## src/rtl/exec_writeback.sv

```systemverilog
// exec_writeback: writeback stage after the 16-bit ALU. It registers results,
// keeps the SZCV flag register, resolves branches, latches OUT data behind a
// ready/valid handshake and holds the HLT state.
// Optional feature macro: EXEC_WB_FLAG_BYPASS_EN. When it is defined, branch
// conditions use the next-state flags and a flag_fwd_hit output is added.
module exec_writeback #(
  parameter int unsigned DW = 16,
  parameter int unsigned RW = 3
) (
  input  logic          clk,
  input  logic          rst_n,
  input  logic          in_valid,
  output logic          in_ready,
  input  logic          in_is_branch,
  input  logic [3:0]    in_opcode,
  input  logic [2:0]    in_cond,
  input  logic [DW-1:0] in_result,
  input  logic [RW-1:0] in_rd,
  input  logic          in_v,
  input  logic          in_z,
  input  logic          in_c,
  input  logic          in_s,
  output logic          rf_we,
  output logic [RW-1:0] rf_waddr,
  output logic [DW-1:0] rf_wdata,
  output logic [3:0]    flags,
  output logic          br_taken,
  output logic [DW-1:0] br_target,
  output logic [DW-1:0] out_data,
  output logic          out_valid,
  input  logic          out_ready,
  output logic          halted
`ifdef EXEC_WB_FLAG_BYPASS_EN
  ,
  output logic          flag_fwd_hit
`endif
);

  typedef enum logic [1:0] {
    RUN      = 2'd0,
    OUT_WAIT = 2'd1,
    HALTED   = 2'd2
  } state_t;

  localparam logic [3:0] OP_CMP = 4'd5;
  localparam logic [3:0] OP_IN  = 4'd12;
  localparam logic [3:0] OP_OUT = 4'd13;
  localparam logic [3:0] OP_HLT = 4'd15;

  state_t     state;
  logic       accept_c;
  logic       op_wr_c;
  logic       op_fl_c;
  logic [3:0] cond_flags_c;
  logic       take_c;

  assign accept_c = in_valid && in_ready;

  // Decode which ALU opcodes write the register file and which update flags.
  always_comb begin
    op_wr_c = 1'b0;
    op_fl_c = 1'b0;
    case (in_opcode)
      4'd0, 4'd1, 4'd2, 4'd3, 4'd4, 4'd6,
      4'd8, 4'd9, 4'd10, 4'd11: begin
        op_wr_c = 1'b1;
        op_fl_c = 1'b1;
      end
      OP_CMP:  op_fl_c = 1'b1;
      OP_IN:   op_wr_c = 1'b1;
      default: ;
    endcase
  end

`ifdef EXEC_WB_FLAG_BYPASS_EN
  logic [3:0] flags_nxt_c;

  // Next-state flags, so a flag write committing this edge is seen by the branch.
  always_comb begin
    flags_nxt_c = flags;
    if (accept_c && !in_is_branch && op_fl_c)
      flags_nxt_c = {in_s, in_z, in_c, in_v};
  end
  assign cond_flags_c = flags_nxt_c;
`else
  assign cond_flags_c = flags;
`endif

  // Branch condition evaluated on {S,Z,C,V}.
  always_comb begin
    take_c = 1'b0;
    case (in_cond)
      3'd0:    take_c = cond_flags_c[2];
      3'd1:    take_c = cond_flags_c[3] ^ cond_flags_c[0];
      3'd2:    take_c = cond_flags_c[2] | (cond_flags_c[3] ^ cond_flags_c[0]);
      3'd3:    take_c = ~cond_flags_c[2];
      3'd4:    take_c = 1'b1;
      default: take_c = 1'b0;
    endcase
  end

  // State machine and all registered outputs.
  always_ff @(posedge clk) begin
    if (!rst_n) begin
      state     <= RUN;
      in_ready  <= 1'b1;
      rf_we     <= 1'b0;
      rf_waddr  <= '0;
      rf_wdata  <= '0;
      flags     <= 4'd0;
      br_taken  <= 1'b0;
      br_target <= '0;
      out_data  <= '0;
      out_valid <= 1'b0;
      halted    <= 1'b0;
`ifdef EXEC_WB_FLAG_BYPASS_EN
      flag_fwd_hit <= 1'b0;
`endif
    end else begin
      rf_we    <= 1'b0;
      br_taken <= 1'b0;
`ifdef EXEC_WB_FLAG_BYPASS_EN
      flag_fwd_hit <= 1'b0;
`endif
      case (state)
        RUN: begin
          if (accept_c) begin
            if (in_is_branch) begin
              if (take_c) begin
                br_taken  <= 1'b1;
                br_target <= in_result;
              end
`ifdef EXEC_WB_FLAG_BYPASS_EN
              flag_fwd_hit <= (flags_nxt_c != flags);
`endif
            end else begin
              if (op_wr_c) begin
                rf_we    <= 1'b1;
                rf_waddr <= in_rd;
                rf_wdata <= in_result;
              end
              if (op_fl_c)
                flags <= {in_s, in_z, in_c, in_v};
              if (in_opcode == OP_OUT) begin
                out_data  <= in_result;
                out_valid <= 1'b1;
                in_ready  <= 1'b0;
                state     <= OUT_WAIT;
              end
              if (in_opcode == OP_HLT) begin
                halted   <= 1'b1;
                in_ready <= 1'b0;
                state    <= HALTED;
              end
            end
          end
        end
        OUT_WAIT: begin
          if (out_valid && out_ready) begin
            out_valid <= 1'b0;
            in_ready  <= 1'b1;
            state     <= RUN;
          end
        end
        HALTED: ;
        default: begin
          state    <= RUN;
          in_ready <= 1'b1;
        end
      endcase
    end
  end

endmodule

```

## config.mk

```make
export PLATFORM = ihp-sg13g2
export DESIGN_NAME = exec_writeback
export DESIGN_NICKNAME = d
export VERILOG_FILES = /design/src/rtl/exec_writeback.sv
export SDC_FILE = /design/constraint.sdc
export NUM_CORES = 1
export LEC_CHECK = 0
export BUFFER_PORTS_ARGS = -buffer_cell sg13g2_buf_4
export CAP_MARGIN = 20
export CORE_AREA = 20 20 125 128
export CTS_BUF_LIST = sg13g2_buf_16
export DETAILED_ROUTE_END_ITERATION = 10
export DIE_AREA = 0 0 145 148
export PLACE_DENSITY = 0.74
export RECOVER_POWER = 100
export REMOVE_ABC_BUFFERS = 1
export SLEW_MARGIN = 15
export SYNTH_ARGS = -nofsm -noshare
export SYNTH_HDL_FRONTEND = slang
export SYNTH_SLANG_ARGS = --single-unit
```

## constraint.sdc

```tcl
create_clock -name clk -period 2 [get_ports clk]
set_input_delay 0.4 -clock clk [delete_from_list [all_inputs] [get_ports clk]]
set_output_delay 0.4 -clock clk [all_outputs]
set_load 0.03 [all_outputs]
```

Word level (Yosys, flattened, before mapping)
Cells that the tools add are included.
- bitwise logic cells: 8
- reduce and logical (&&, ||, !) cells: 17
- muxes and demuxes: 22
- eq/ne operators: 24
- operator list (operator ; number):
    == test 4 bit (second input constant) ; 7
    AND reduction 4 bit ; 6
    OR reduction 11 bit ; 2
    2-to-1 mux 1 bit ; 13
    == test 4 x 3 -> 1 bit (second input constant) ; 3
    2-to-1 mux 2 bit ; 5
    AND reduction 5 bit ; 2
    == test 4 x 2 -> 1 bit (second input constant) ; 2
    != test 2 bit (second input constant) ; 4
    == test 3 x 2 -> 1 bit (second input constant) ; 2
    NOT 1 bit ; 6
    case mux 2 bit (3 select lines) ; 1
    case mux 1 bit (5 select lines) ; 1
    == test 4 x 1 -> 1 bit (second input constant) ; 1
    zero test 4 bit ; 1
    OR reduction 4 bit ; 1
    == test 3 x 1 -> 1 bit (second input constant) ; 1
    == test 3 bit (second input constant) ; 1
    zero test 3 bit ; 1
    != test 3 bit (second input constant) ; 1
    case mux 1 bit (3 select lines) ; 1
    == test 2 x 1 -> 1 bit (second input constant) ; 1
    == test 2 bit (second input constant) ; 1
    logical AND 1 bit ; 2
    other kinds (5) ; 5
- output and inout bits: 60
- register bits after elaboration: 62

Logic depth before layout (Yosys ltp)
Gate-level depths: netlist (run 1).
- depth after elaboration: 6
- depth in mapped cells: 7
- depth with buffers taken out: 4

Worst setup path after synthesis (run 1)
No wires, ideal clock.
- kind: input to register
- start point: in in_is_branch
- end point: reg out_data[1]
- stages: 5
- library setup time: 0.126 ns
- setup slack: 0.682 ns
- data arrival time: 1.192 ns
- required time: 1.874 ns
- cell sequence: nand3b_1 nor4_2 buf_8 nand2b_1 a21oi_2
- longest elaborated chain between the ends: 2
- ends and longest elaborated chain (item ; RTL line ; RTL):
    start: declaration ; 14 ; input logic in_is_branch,
    NOT 1 bit (no line) ; -- ;
    AND reduction 4 bit (no line) ; -- ;
    end signal: assignment ; 145 ; out_data <= in_result;
    end: declaration ; 29 ; output logic [DW-1:0] out_data,
Every way passes these cells.
A chain may end at the register's enable or synchronous reset.

Worst setup path after layout (run 1)
- start point: in in_opcode[2]
- end point: reg out_data[8]
- longest elaborated chain between the ends: 2
- ends and longest elaborated chain (item ; RTL line ; RTL):
    start: declaration ; 15 ; input logic [3:0] in_opcode,
    == test 4 bit ; 144 ; if (in_opcode == OP_OUT) begin
    AND reduction 4 bit (no line) ; -- ;
Every way passes these cells.

==> impl_metrics.tcl, run 1 <==
set metrics [dict create \
    synth_area_leaders "dfrbpq_1 56%, a21oi_1 7.9%, and2_1 5.7%, mux2_1 5.7%, nand3_1 4.2%" \
    grt_max_degree 17 \
    drc_errors 0 \
    cp_max_fo 8 \
    core-area_um2 10700 \
    finClkSkew_ns 0.00503 \
    syn_area_um2 5390 \
    fin_nets 520 \
    grt_pass1_wl_mm 19.2 \
    power-per-cell-area_nw_per_um2 481 \
    cts_inserted_buffers 17 \
    ys_seq_area_frac 0.563 \
    dr.first_iter.drc_count 128 \
    die_y_um 148 \
    hold_viol 0 \
    track_usage 0.0821 \
    yosys.area.top_type "dfrbpq_1" \
    p_leak_nw 244 \
    hold_path.class "register to register" \
    synthCells 303 \
    worst_slew_pin_slew_ns 0.367 \
    clock-root-buffer "buf_16" \
    worstSetupStartpointType "input pin" \
    synth_cell_type_count 28 \
    cts_tree "done" \
    critPathCaptureType "register" \
    rsz0062_at_grt "no" \
    max_slew_margin 0.854 \
    cts.sinks 62 \
    critical_path_class "input pin to register" \
    final_antenna_net_count 0 \
    dieArea_um2 21500 \
    worstPathRequired_ns 2.08 \
    finalSetupViolations 0 \
    ios 95 \
    drive_above_1_share 0.107 \
    insertion_delay_ns 0.21 \
    synth_area_per_cell_um2 17.8 \
    violations "max-fanout violations" \
    critPathArrivalTime_ns 1.52 \
    outcome "finished, violations left" \
    min_period_ns 1.44 \
    dp_hpwl_mm 9.95 \
    viasPerCell 5.47 \
    fmax_mhz 693 \
    irDropWorstVdd_mv 12.3 \
    io_buffers 94 \
    grt_pass1_vias 2821 \
    routedWlPerCell_um 25.6 \
    cts_resized 0 \
    clkTransAtPathRegs_ns 0.02 \
    start_util 0.505 \
    antenna_found_initial 0 \
    ctsHoldBuffers 0 \
    grt_overflow 0 \
    synthToLayoutAreaGrowth_pct 39.2 \
    rows 27 \
    synth_warnings 1 \
    drv_fanout 1 \
    final_max_slew_viol_count 0 \
    num_vias 2655 \
    synth_top_area_share 0.563 \
    taps 0 \
    die_w_um 145 \
    antennaDiodeCount 0 \
    tns_ns 0 \
    gp_congestion 0.547 \
    htree_levels 4 \
    drt_pass1_iterations 4 \
    whs_ns 0.296 \
    synth_seq_cells 62 \
    finalCritPeriodShare 0.722 \
    maxCapViolations 0 \
    drt_wl_total_mm 12.4 \
    fin_util 0.703 \
    cts_setup_buffers 0 \
    cts_buffer_depth 2 \
]
==> cell usage after synthesis <==
master / instances
buf_2: 4
a21oi_2: 1
and2_1: 34
nand3_1: 25
o21ai_1: 25
mux2_1: 17
nand3b_1: 2
nor2_2: 1
buf_8: 3
xnor2_1: 1
nand4_1: 1
tiehi: 1
nor4_2: 1
a21oi_1: 47
nand2_1: 19
nor4_1: 1
nor2_1: 5
or2_2: 2
buf_4: 2
buf_1: 14
a21o_1: 1
nor3_1: 6
or2_1: 2
nand2b_1: 18
nor2b_1: 2
a221oi_1: 1
inv_1: 5
dfrbpq_1: 62
==> state kept, by name, indices dropped and copies added (netlist names) <==
signal / cells
br_target: 16
out_data: 16
rf_wdata: 16
flags: 4
rf_waddr: 3
state: 2
br_taken: 1
halted: 1
in_ready: 1
out_valid: 1
rf_we: 1
==> routing by layer <==
| layer | routed length [µm] | share of wire | vias up | global-route usage |
|---|---|---|---|---|
| Metal4 | 360 | 0.029 | 0 | 0.00241 |
| Metal2 | 6800 | 0.55 | 1197 | 0.216 |
| Metal3 | 5260 | 0.42 | 63 | 0.123 |
| Metal1 | - | - | 1395 | - |
| Metal5 | 0 | 0 | - | 0 |
==> layout make-up <==
class / instances / area [µm²]
fill: 538 / 3180
sequential: 62 / 3040
multi-input combinational: 212 / 2070
timing repair buffer: 125 / 1140
clock buffer: 17 / 771
tie: 62 / 450
inverter: 5 / 27.2
clock inverter: 2 / 10.9
==> final timing paths <==
check	cells after the start	slack (ns)	from	end
min	2	0.30	halted$_SDFFE_PN0P_	halted$_SDFFE_PN0P_
min reg2reg	2	0.30	halted$_SDFFE_PN0P_	halted$_SDFFE_PN0P_
max reg2reg	6	0.62	in_ready$_SDFFE_PN1P_	out_data[8]$_SDFFE_PN0P_
max	7	0.56	in_opcode[2]	out_data[8]$_SDFFE_PN0P_
==> placed cells by master, fill, tap and decap left out, drive strengths merged <==
cell type	instances
nand2	19
nor4	2
inv	7
and2	34
a21oi	48
dfrbpq	62
o21ai	25
buf	142
nand3b	2
nand4	1
a221oi	1
nand2b	18
or2	4
nor2	6
nor3	6
xnor2	1
tiehi	62
mux2	17
a21o	1
nand3	25
nor2b	2
==> critical path, stage by stage <==
cell      delay (ns)
buf_1           0.10
nand3_1         0.19
nor4_1          0.24
buf_1           0.21
buf_1           0.19
nand2b_1        0.11
a21oi_1         0.08
==> where the power goes <==
| group | switching (W) | internal, W | total, W |
|---|---|---|---|
| clock network | 0.000442 | 0.00123 | 0.00167 |
| registers | 0.0000110 | 0.00172 | 0.00173 |
| logic | 0.000130 | 0.0000794 | 0.000210 |
| total | 0.000584 | 0.00302 | 0.00361 |
==> kinds of logic after synthesis <==
family                 share of synthesized area
multiplexers                              0.0572
flip-flops                                 0.563
other                                    0.00135
AND/OR/NAND/NOR                            0.198
buffers and inverters                     0.0491
AO/OA/AOI/OAI                              0.129
XOR/XNOR                                 0.00269
==> stage by stage <==
step,power [W],cell area [µm²],cells,worst slack [ns]
finish,0.00361,7500,485,0.556
global route,0.00370,7500,485,0.465
CTS,0.00365,7970,485,0.654
detailed placement,0.00197,7190,466,0.451
global placement,0.00197,7190,466,0.488
floorplan,0.00185,5600,341,0.174
No activity file was read; power rests on OpenSTA's default activity.
==> inputs of run 2 (changes only) <==
--- a/config.mk
+++ b/config.mk
@@ -5,13 +5,14 @@
 export SDC_FILE = /design/constraint.sdc
 export NUM_CORES = 1
 export LEC_CHECK = 0
+export ABC_AREA = 1
 export BUFFER_PORTS_ARGS = -buffer_cell sg13g2_buf_4
 export CAP_MARGIN = 20
 export CORE_AREA = 20 20 125 128
 export CTS_BUF_LIST = sg13g2_buf_16
 export DETAILED_ROUTE_END_ITERATION = 10
 export DIE_AREA = 0 0 145 148
-export PLACE_DENSITY = 0.74
+export PLACE_DENSITY = 0.73
 export RECOVER_POWER = 100
 export REMOVE_ABC_BUFFERS = 1
 export SLEW_MARGIN = 15
==> constraint.sdc (replaced) <==
create_clock -name clk -period 1.5 [get_ports clk]
set_input_delay 0.3 -clock clk [delete_from_list [all_inputs] [get_ports clk]]
set_output_delay 0.3 -clock clk [all_outputs]
set_load 0.03 [all_outputs]
==> impl_metrics.tcl, run 2 <==
set metrics [dict create \
    outcome "finished, violations left" \
    violations "max-fanout violations" \
    worstPathRequired_ns 1.59 \
    fillers 546 \
    start_util 0.504 \
    viasPerCell 4.95 \
    insertion_delay_ns 0.22 \
    pre_cts_slack_ns 0.147 \
    ctsHoldBuffers 0 \
    synth_cell_type_count 23 \
    crit_path_end "out_data[9]$_SDFFE_PN0P_" \
    whs_ns 0.256 \
    final_cell_mix "89 x buf_1, 64 x inv_1, 62 x dfrbpq_1, 62 x tiehi, 45 x a21oi_1" \
    fin_nets 563 \
    synthCells 340 \
    antennaDiodeCount 0 \
    fmax_mhz 758 \
    yosys.area.top_type "dfrbpq_1" \
    synth_commonest_cells "62 x dfrbpq_1, 62 x inv_1, 45 x a21oi_1" \
    cts_resized 0 \
    irDropWorstVdd_mv 9.74 \
    io_buffers 94 \
    maxCapViolations 0 \
    synth_warnings 1 \
    fin_area_um2 7590 \
    antenna_found_initial 0 \
    finalCritPeriodShare 0.880 \
    seqPwrFrac 0.474 \
    ios 95 \
    cts.sinks 62 \
    drv_fanout 1 \
    rows 27 \
    synth_area_per_cell_um2 15.8 \
    netSwitchingPower_w 0.000857 \
    reg_top3 "br_target (16), out_data (16), rf_wdata (16)" \
    dr.first_iter.drc_count 127 \
    crit_start "in_opcode[2]" \
    drt_pass1_iterations 4 \
    syn_area_um2 5390 \
    critPathArrivalTime_ns 1.41 \
    intPower_w 0.00412 \
    final_antenna_net_count 0 \
    reg2reg_to "br_target[5]$_SDFFE_PN0P_" \
    tns_ns 0 \
    r2r_start "flags[0]$_SDFFE_PN0P_" \
    die_w_um 145 \
    min_period_ns 1.32 \
    hold_path.class "input pin to register" \
    cts_tree "done" \
    synth_top_area_share 0.564 \
    max_slew_margin 0.892 \
    htree_levels 4 \
    grt_overflow 0 \
    drc_errors 0 \
    drive_above_1_share 0.153 \
    cts_buffer_depth 2 \
    ys_seq_area_frac 0.564 \
    clock-root-buffer "buf_16" \
    p_leak_nw 241 \
    final_max_slew_viol_count 0 \
    grt_pass1_vias 2625 \
    setup_ws_ns 0.181 \
    finalSetupViolations 0 \
    taps 0 \
    power-per-cell-area_nw_per_um2 656 \
    dieArea_um2 21500 \
    regToRegSetupSlack_ns 0.19 \
    critical_path_class "input pin to register" \
    swShare 0.172 \
    dp_hpwl_mm 9.04 \
    drt_wl_total_mm 11.2 \
    grt_pass1_wl_mm 17.4 \
    critPathCaptureType "register" \
    clkTransAtPathRegs_ns 0.02 \
    worstSetupStartpointType "input pin" \
    r2r_cells 10 \
    die_y_um 148 \
    cp_max_fo 8 \
    p_comb_frac 0.078 \
    cts_setup_buffers 0 \
    num_vias 2614 \
    cts_inserted_buffers 17 \
    core-area_um2 10700 \
    clock_power_share 0.448 \
    track_usage 0.0746 \
    placed_area_um2 7260 \
    worst_slew_pin_slew_ns 0.270 \
    rsz0062_at_grt "no" \
    grt_max_degree 17 \
    finClkSkew_ns 0.0194 \
    synth_seq_cells 62 \
    gp_congestion 0.531 \
    hold_viol 0 \
    layout_commonest_cell "buf_1" \
    synthToLayoutAreaGrowth_pct 40.9 \
    routedWlPerCell_um 21.3 \
    synth_area_leaders "dfrbpq_1 56%, a21oi_1 7.6%, o21ai_1 6.7%, inv_1 6.3%, nand3_1 4.4%" \
    synth-main-ff-cell "dfrbpq_1" \
]
-- run 2: changes by cell type after synthesis, sizes merged, moves of 4 or more --
cell | before | now
inv | 5 | 67
nor2b | 2 | 17
or2 | 4 | 0
and2 | 34 | 2
nand2 | 19 | 32
mux2 | 17 | 0
buf | 23 | 19
o21ai | 25 | 40
-- run 2: worst min-delay path by stage --
stage | startpoint | endpoint | slack (ns) | depth (start not counted)
after floorplan | state[1]$_SDFFE_PN0P_ | state[1]$_SDFFE_PN0P_ | 0.30 | 2
after global placement | flags[1]$_SDFFE_PN0P_ | flags[1]$_SDFFE_PN0P_ | 0.28 | 2
after detailed placement | rf_wdata[8]$_SDFFE_PN0P_ | rf_wdata[8]$_SDFFE_PN0P_ | 0.28 | 2
after CTS | rst_n | flags[2]$_SDFFE_PN0P_ | 0.25 | 3
after global routing | rst_n | flags[2]$_SDFFE_PN0P_ | 0.23 | 3
final | rst_n | flags[2]$_SDFFE_PN0P_ | 0.26 | 3
-- run 2: critical path: stages --
cell,delay (ns)
dlygate4sd2_1,0.19
nand2_1,0.09
nor3_1,0.24
nand2_2,0.10
buf_1,0.15
buf_1,0.17
o21ai_1,0.12
a21oi_1,0.05
-- run 2: cell families (layout without fill, tap and decap cells) --
logic type	Yosys count	in the layout	synth area share
and+or+nand+nor	105	105	0.185
DFF	62	62	0.564
AOI/OAI and AO/OA	86	86	0.145
buffers and inverters	86	213	0.105
other	1	62	0.00135
-- run 2: layer usage --
metal   GRT usage  share of wire  wire length [µm]  up-vias
Metal1          -              -                 -     1431
Metal2      0.215           0.60              6760     1136
Metal3     0.0982           0.37              4210       47
Metal4    0.00176          0.025               278        0
Metal5          0              0                 0        -
-- run 2: area by class of cell --
cell class	instances	area, µm²	area share
flip-flops and latches	62	3040	0.400
clock inverters	2	10.9	0.00143
tie cells	62	450	0.0593
repair buffers	127	1180	0.156
clock buffers	17	771	0.102
inverters	67	374	0.0492
multi-input cells	191	1770	0.233
-- run 2: power by group through the flow --
stage | clock, W | sequential [W] | combinational, W
2_1_floorplan | 0 | 0.00244 | 0.000155
5_1_grt | 0.00233 | 0.00236 | 0.000432
6_report | 0.00223 | 0.00236 | 0.000390
4_1_cts | 0.00225 | 0.00236 | 0.000441
3_3_place_gp | 0 | 0.00238 | 0.000432
3_5_place_dp | 0 | 0.00238 | 0.000436
-- run 2: stage by stage --
step,std cells,utilization,total power [W]
floorplan,382,-,0.00260
global placement,509,0.680,0.00281
detailed placement,509,0.680,0.00282
CTS,528,0.753,0.00506
global route,528,0.711,0.00512
finish,528,0.711,0.00498
==> inputs of run 3 (changes only) <==
==> constraint.sdc (replaced) <==
create_clock -name clk -period 1.6 [get_ports clk]
set_input_delay 0.32 -clock clk [delete_from_list [all_inputs] [get_ports clk]]
set_output_delay 0.32 -clock clk [all_outputs]
set_load 0.03 [all_outputs]
==> impl_metrics.tcl, run 3 (synthesis gave the netlist of run 2 again) <==
set metrics [dict create \
    outcome "finished, violations left" \
    violations "max-fanout violations" \
    intPower_w 0.00386 \
    irDropWorstVdd_mv 7.82 \
    io_buffers 94 \
    final_antenna_net_count 0 \
    antennaDiodeCount 0 \
    drv_fanout 1 \
    power-per-cell-area_nw_per_um2 617 \
    whs_path_depth 2 \
    start_util 0.504 \
    dieArea_um2 21500 \
    die_w_um 145 \
    drc_errors 0 \
    maxCapViolations 0 \
    hold_path.class "register to register" \
    cp_max_fo 8 \
    worstSetupStartpointType "input pin" \
    path_cells "dlygate4sd2_1 -> nand2_1 -> nor3_1 -> nand2_2 -> buf_2 -> buf_1 -> o21ai_1 -> a21oi_1" \
    core-area_um2 10700 \
    insertion_delay_ns 0.21 \
    hold_viol 0 \
    dp_hpwl_mm 9.33 \
    worst_slew_pin_slew_ns 0.340 \
    critPathCaptureType "register" \
    cts_tree "done" \
    hp-start "rf_wdata[13]$_SDFFE_PN0P_" \
    seqPwrFrac 0.476 \
    clock-root-buffer "buf_16" \
    ctsHoldBuffers 0 \
    htree_levels 4 \
    p_leak_nw 248 \
    cts_buffer_depth 2 \
    grt_pass1_wl_mm 18.3 \
    pre_cts_slack_ns 0.175 \
    r2r_cells 10 \
    drt_wl_total_mm 11.5 \
    cts_resized 0 \
    tns_ns 0 \
    hold_path_end "rf_wdata[13]$_SDFFE_PN0P_" \
    critPathArrivalTime_ns 1.48 \
    track_usage 0.0776 \
    finalCritPeriodShare 0.870 \
    dr.first_iter.drc_count 122 \
    grt_max_degree 17 \
    fillers 522 \
    synthToLayoutAreaGrowth_pct 40.0 \
    drive_above_1_share 0.145 \
    rows 27 \
    setup_ws_ns 0.208 \
    die_y_um 148 \
    p_comb_frac 0.078 \
    clkTransAtPathRegs_ns 0.02 \
    crit_path_top_delay_cell "nor3_1" \
    fin_util 0.706 \
    clock_power_share 0.447 \
    viasPerCell 5.04 \
    regToRegSetupSlack_ns 0.26 \
    reg_top3 "br_target (16), out_data (16), rf_wdata (16)" \
    cts_inserted_buffers 17 \
    routedWlPerCell_um 22.0 \
    swShare 0.171 \
    grt_pass1_vias 2717 \
    netSwitchingPower_w 0.000793 \
    critical_path_class "input pin to register" \
    grt_overflow 0 \
    rsz0062_at_grt "no" \
    cts_setup_buffers 0 \
    finalSetupViolations 0 \
    antenna_found_initial 0 \
    gp_congestion 0.536 \
    r2r_start "flags[0]$_SDFFE_PN0P_" \
    worstPathRequired_ns 1.68 \
    final_cell_mix "86 x buf_1, 65 x inv_1, 62 x dfrbpq_1, 62 x tiehi, 45 x a21oi_1" \
    total_power_w 0.00465 \
    fmax_mhz 718 \
    num_vias 2640 \
    max_stage_delay_ns 0.29 \
    fin_nets 559 \
    reg2reg_to "br_target[12]$_SDFFE_PN0P_" \
    max_slew_margin 0.865 \
    final_max_slew_viol_count 0 \
    crit_start "in_opcode[2]" \
    taps 0 \
    finClkSkew_ns 0.00441 \
    drt_pass1_iterations 4 \
    layout_commonest_cell "buf_1" \
    cts.sinks 62 \
    ios 95 \
    min_period_ns 1.39 \
]
==> run 3: cell types whose count changed in the layout (fill, tap and decap cells not counted) <==
cell / previous run / this run
nor3_2: 0 / 1
nand2_1: 28 / 29
inv_1: 64 / 65
nor2b_1: 8 / 11
nor2b_2: 9 / 6
buf_4: 34 / 33
nor3_1: 4 / 3
nand2_2: 4 / 3
inv_2: 5 / 4
buf_1: 89 / 86
==> run 3: metrics by stage <==
step                      cells  area, µm²  hold WS (ns)
after detailed placement    505       7220         0.281
final                       524       7540         0.281
after global placement      505       7220         0.278
after CTS                   524       8010         0.285
after global routing        524       7540         0.287
after floorplan             382       5640         0.297
==> run 3: critical path: cells and delay by family <==
family	cells	cell delay (ns)
simple gates	3	0.49
buf+inv	3	0.50
compound gates	2	0.17
==> run 3: cell type report <==
cell class / count / area, µm² / area share
Multi-Input combinational cell: 191 / 1760 / 0.233
Tie cell: 62 / 450 / 0.0596
Timing Repair Buffer: 123 / 1140 / 0.152
Clock inverter: 2 / 10.9 / 0.00144
Clock buffer: 17 / 771 / 0.102
Inverter: 67 / 372 / 0.0493
Sequential cell: 62 / 3040 / 0.403
==> run 3: power by group through the flow <==
stage | Clock [W] | Combinational, W | Sequential [W]
finish | 0.00208 | 0.000363 | 0.00221
global route | 0.00217 | 0.000403 | 0.00222
CTS | 0.00210 | 0.000413 | 0.00222
detailed placement | 0 | 0.000409 | 0.00223
global placement | 0 | 0.000401 | 0.00223
floorplan | 0 | 0.000145 | 0.00229
==> run 3: worst max path at each step <==
stage                     slack [ns]                   endpoint
after global placement          0.21   rf_wdata[7]$_SDFFE_PN0P_
after floorplan                 0.07   rf_waddr[0]$_SDFFE_PN0P_
after global routing            0.12  out_data[13]$_SDFFE_PN0P_
after detailed placement        0.18   out_data[5]$_SDFFE_PN0P_
final                           0.21   out_data[5]$_SDFFE_PN0P_
after CTS                       0.35  br_target[2]$_SDFFE_PN0P_
==> run 3: routing by layer <==
layer / vias to the layer above / track usage / wire length, µm
Metal4: 0 / 0.00154 / 267
Metal3: 48 / 0.104 / 4330
Metal2: 1161 / 0.222 / 6940
Metal5: - / 0 / 0
Metal1: 1431 / - / -
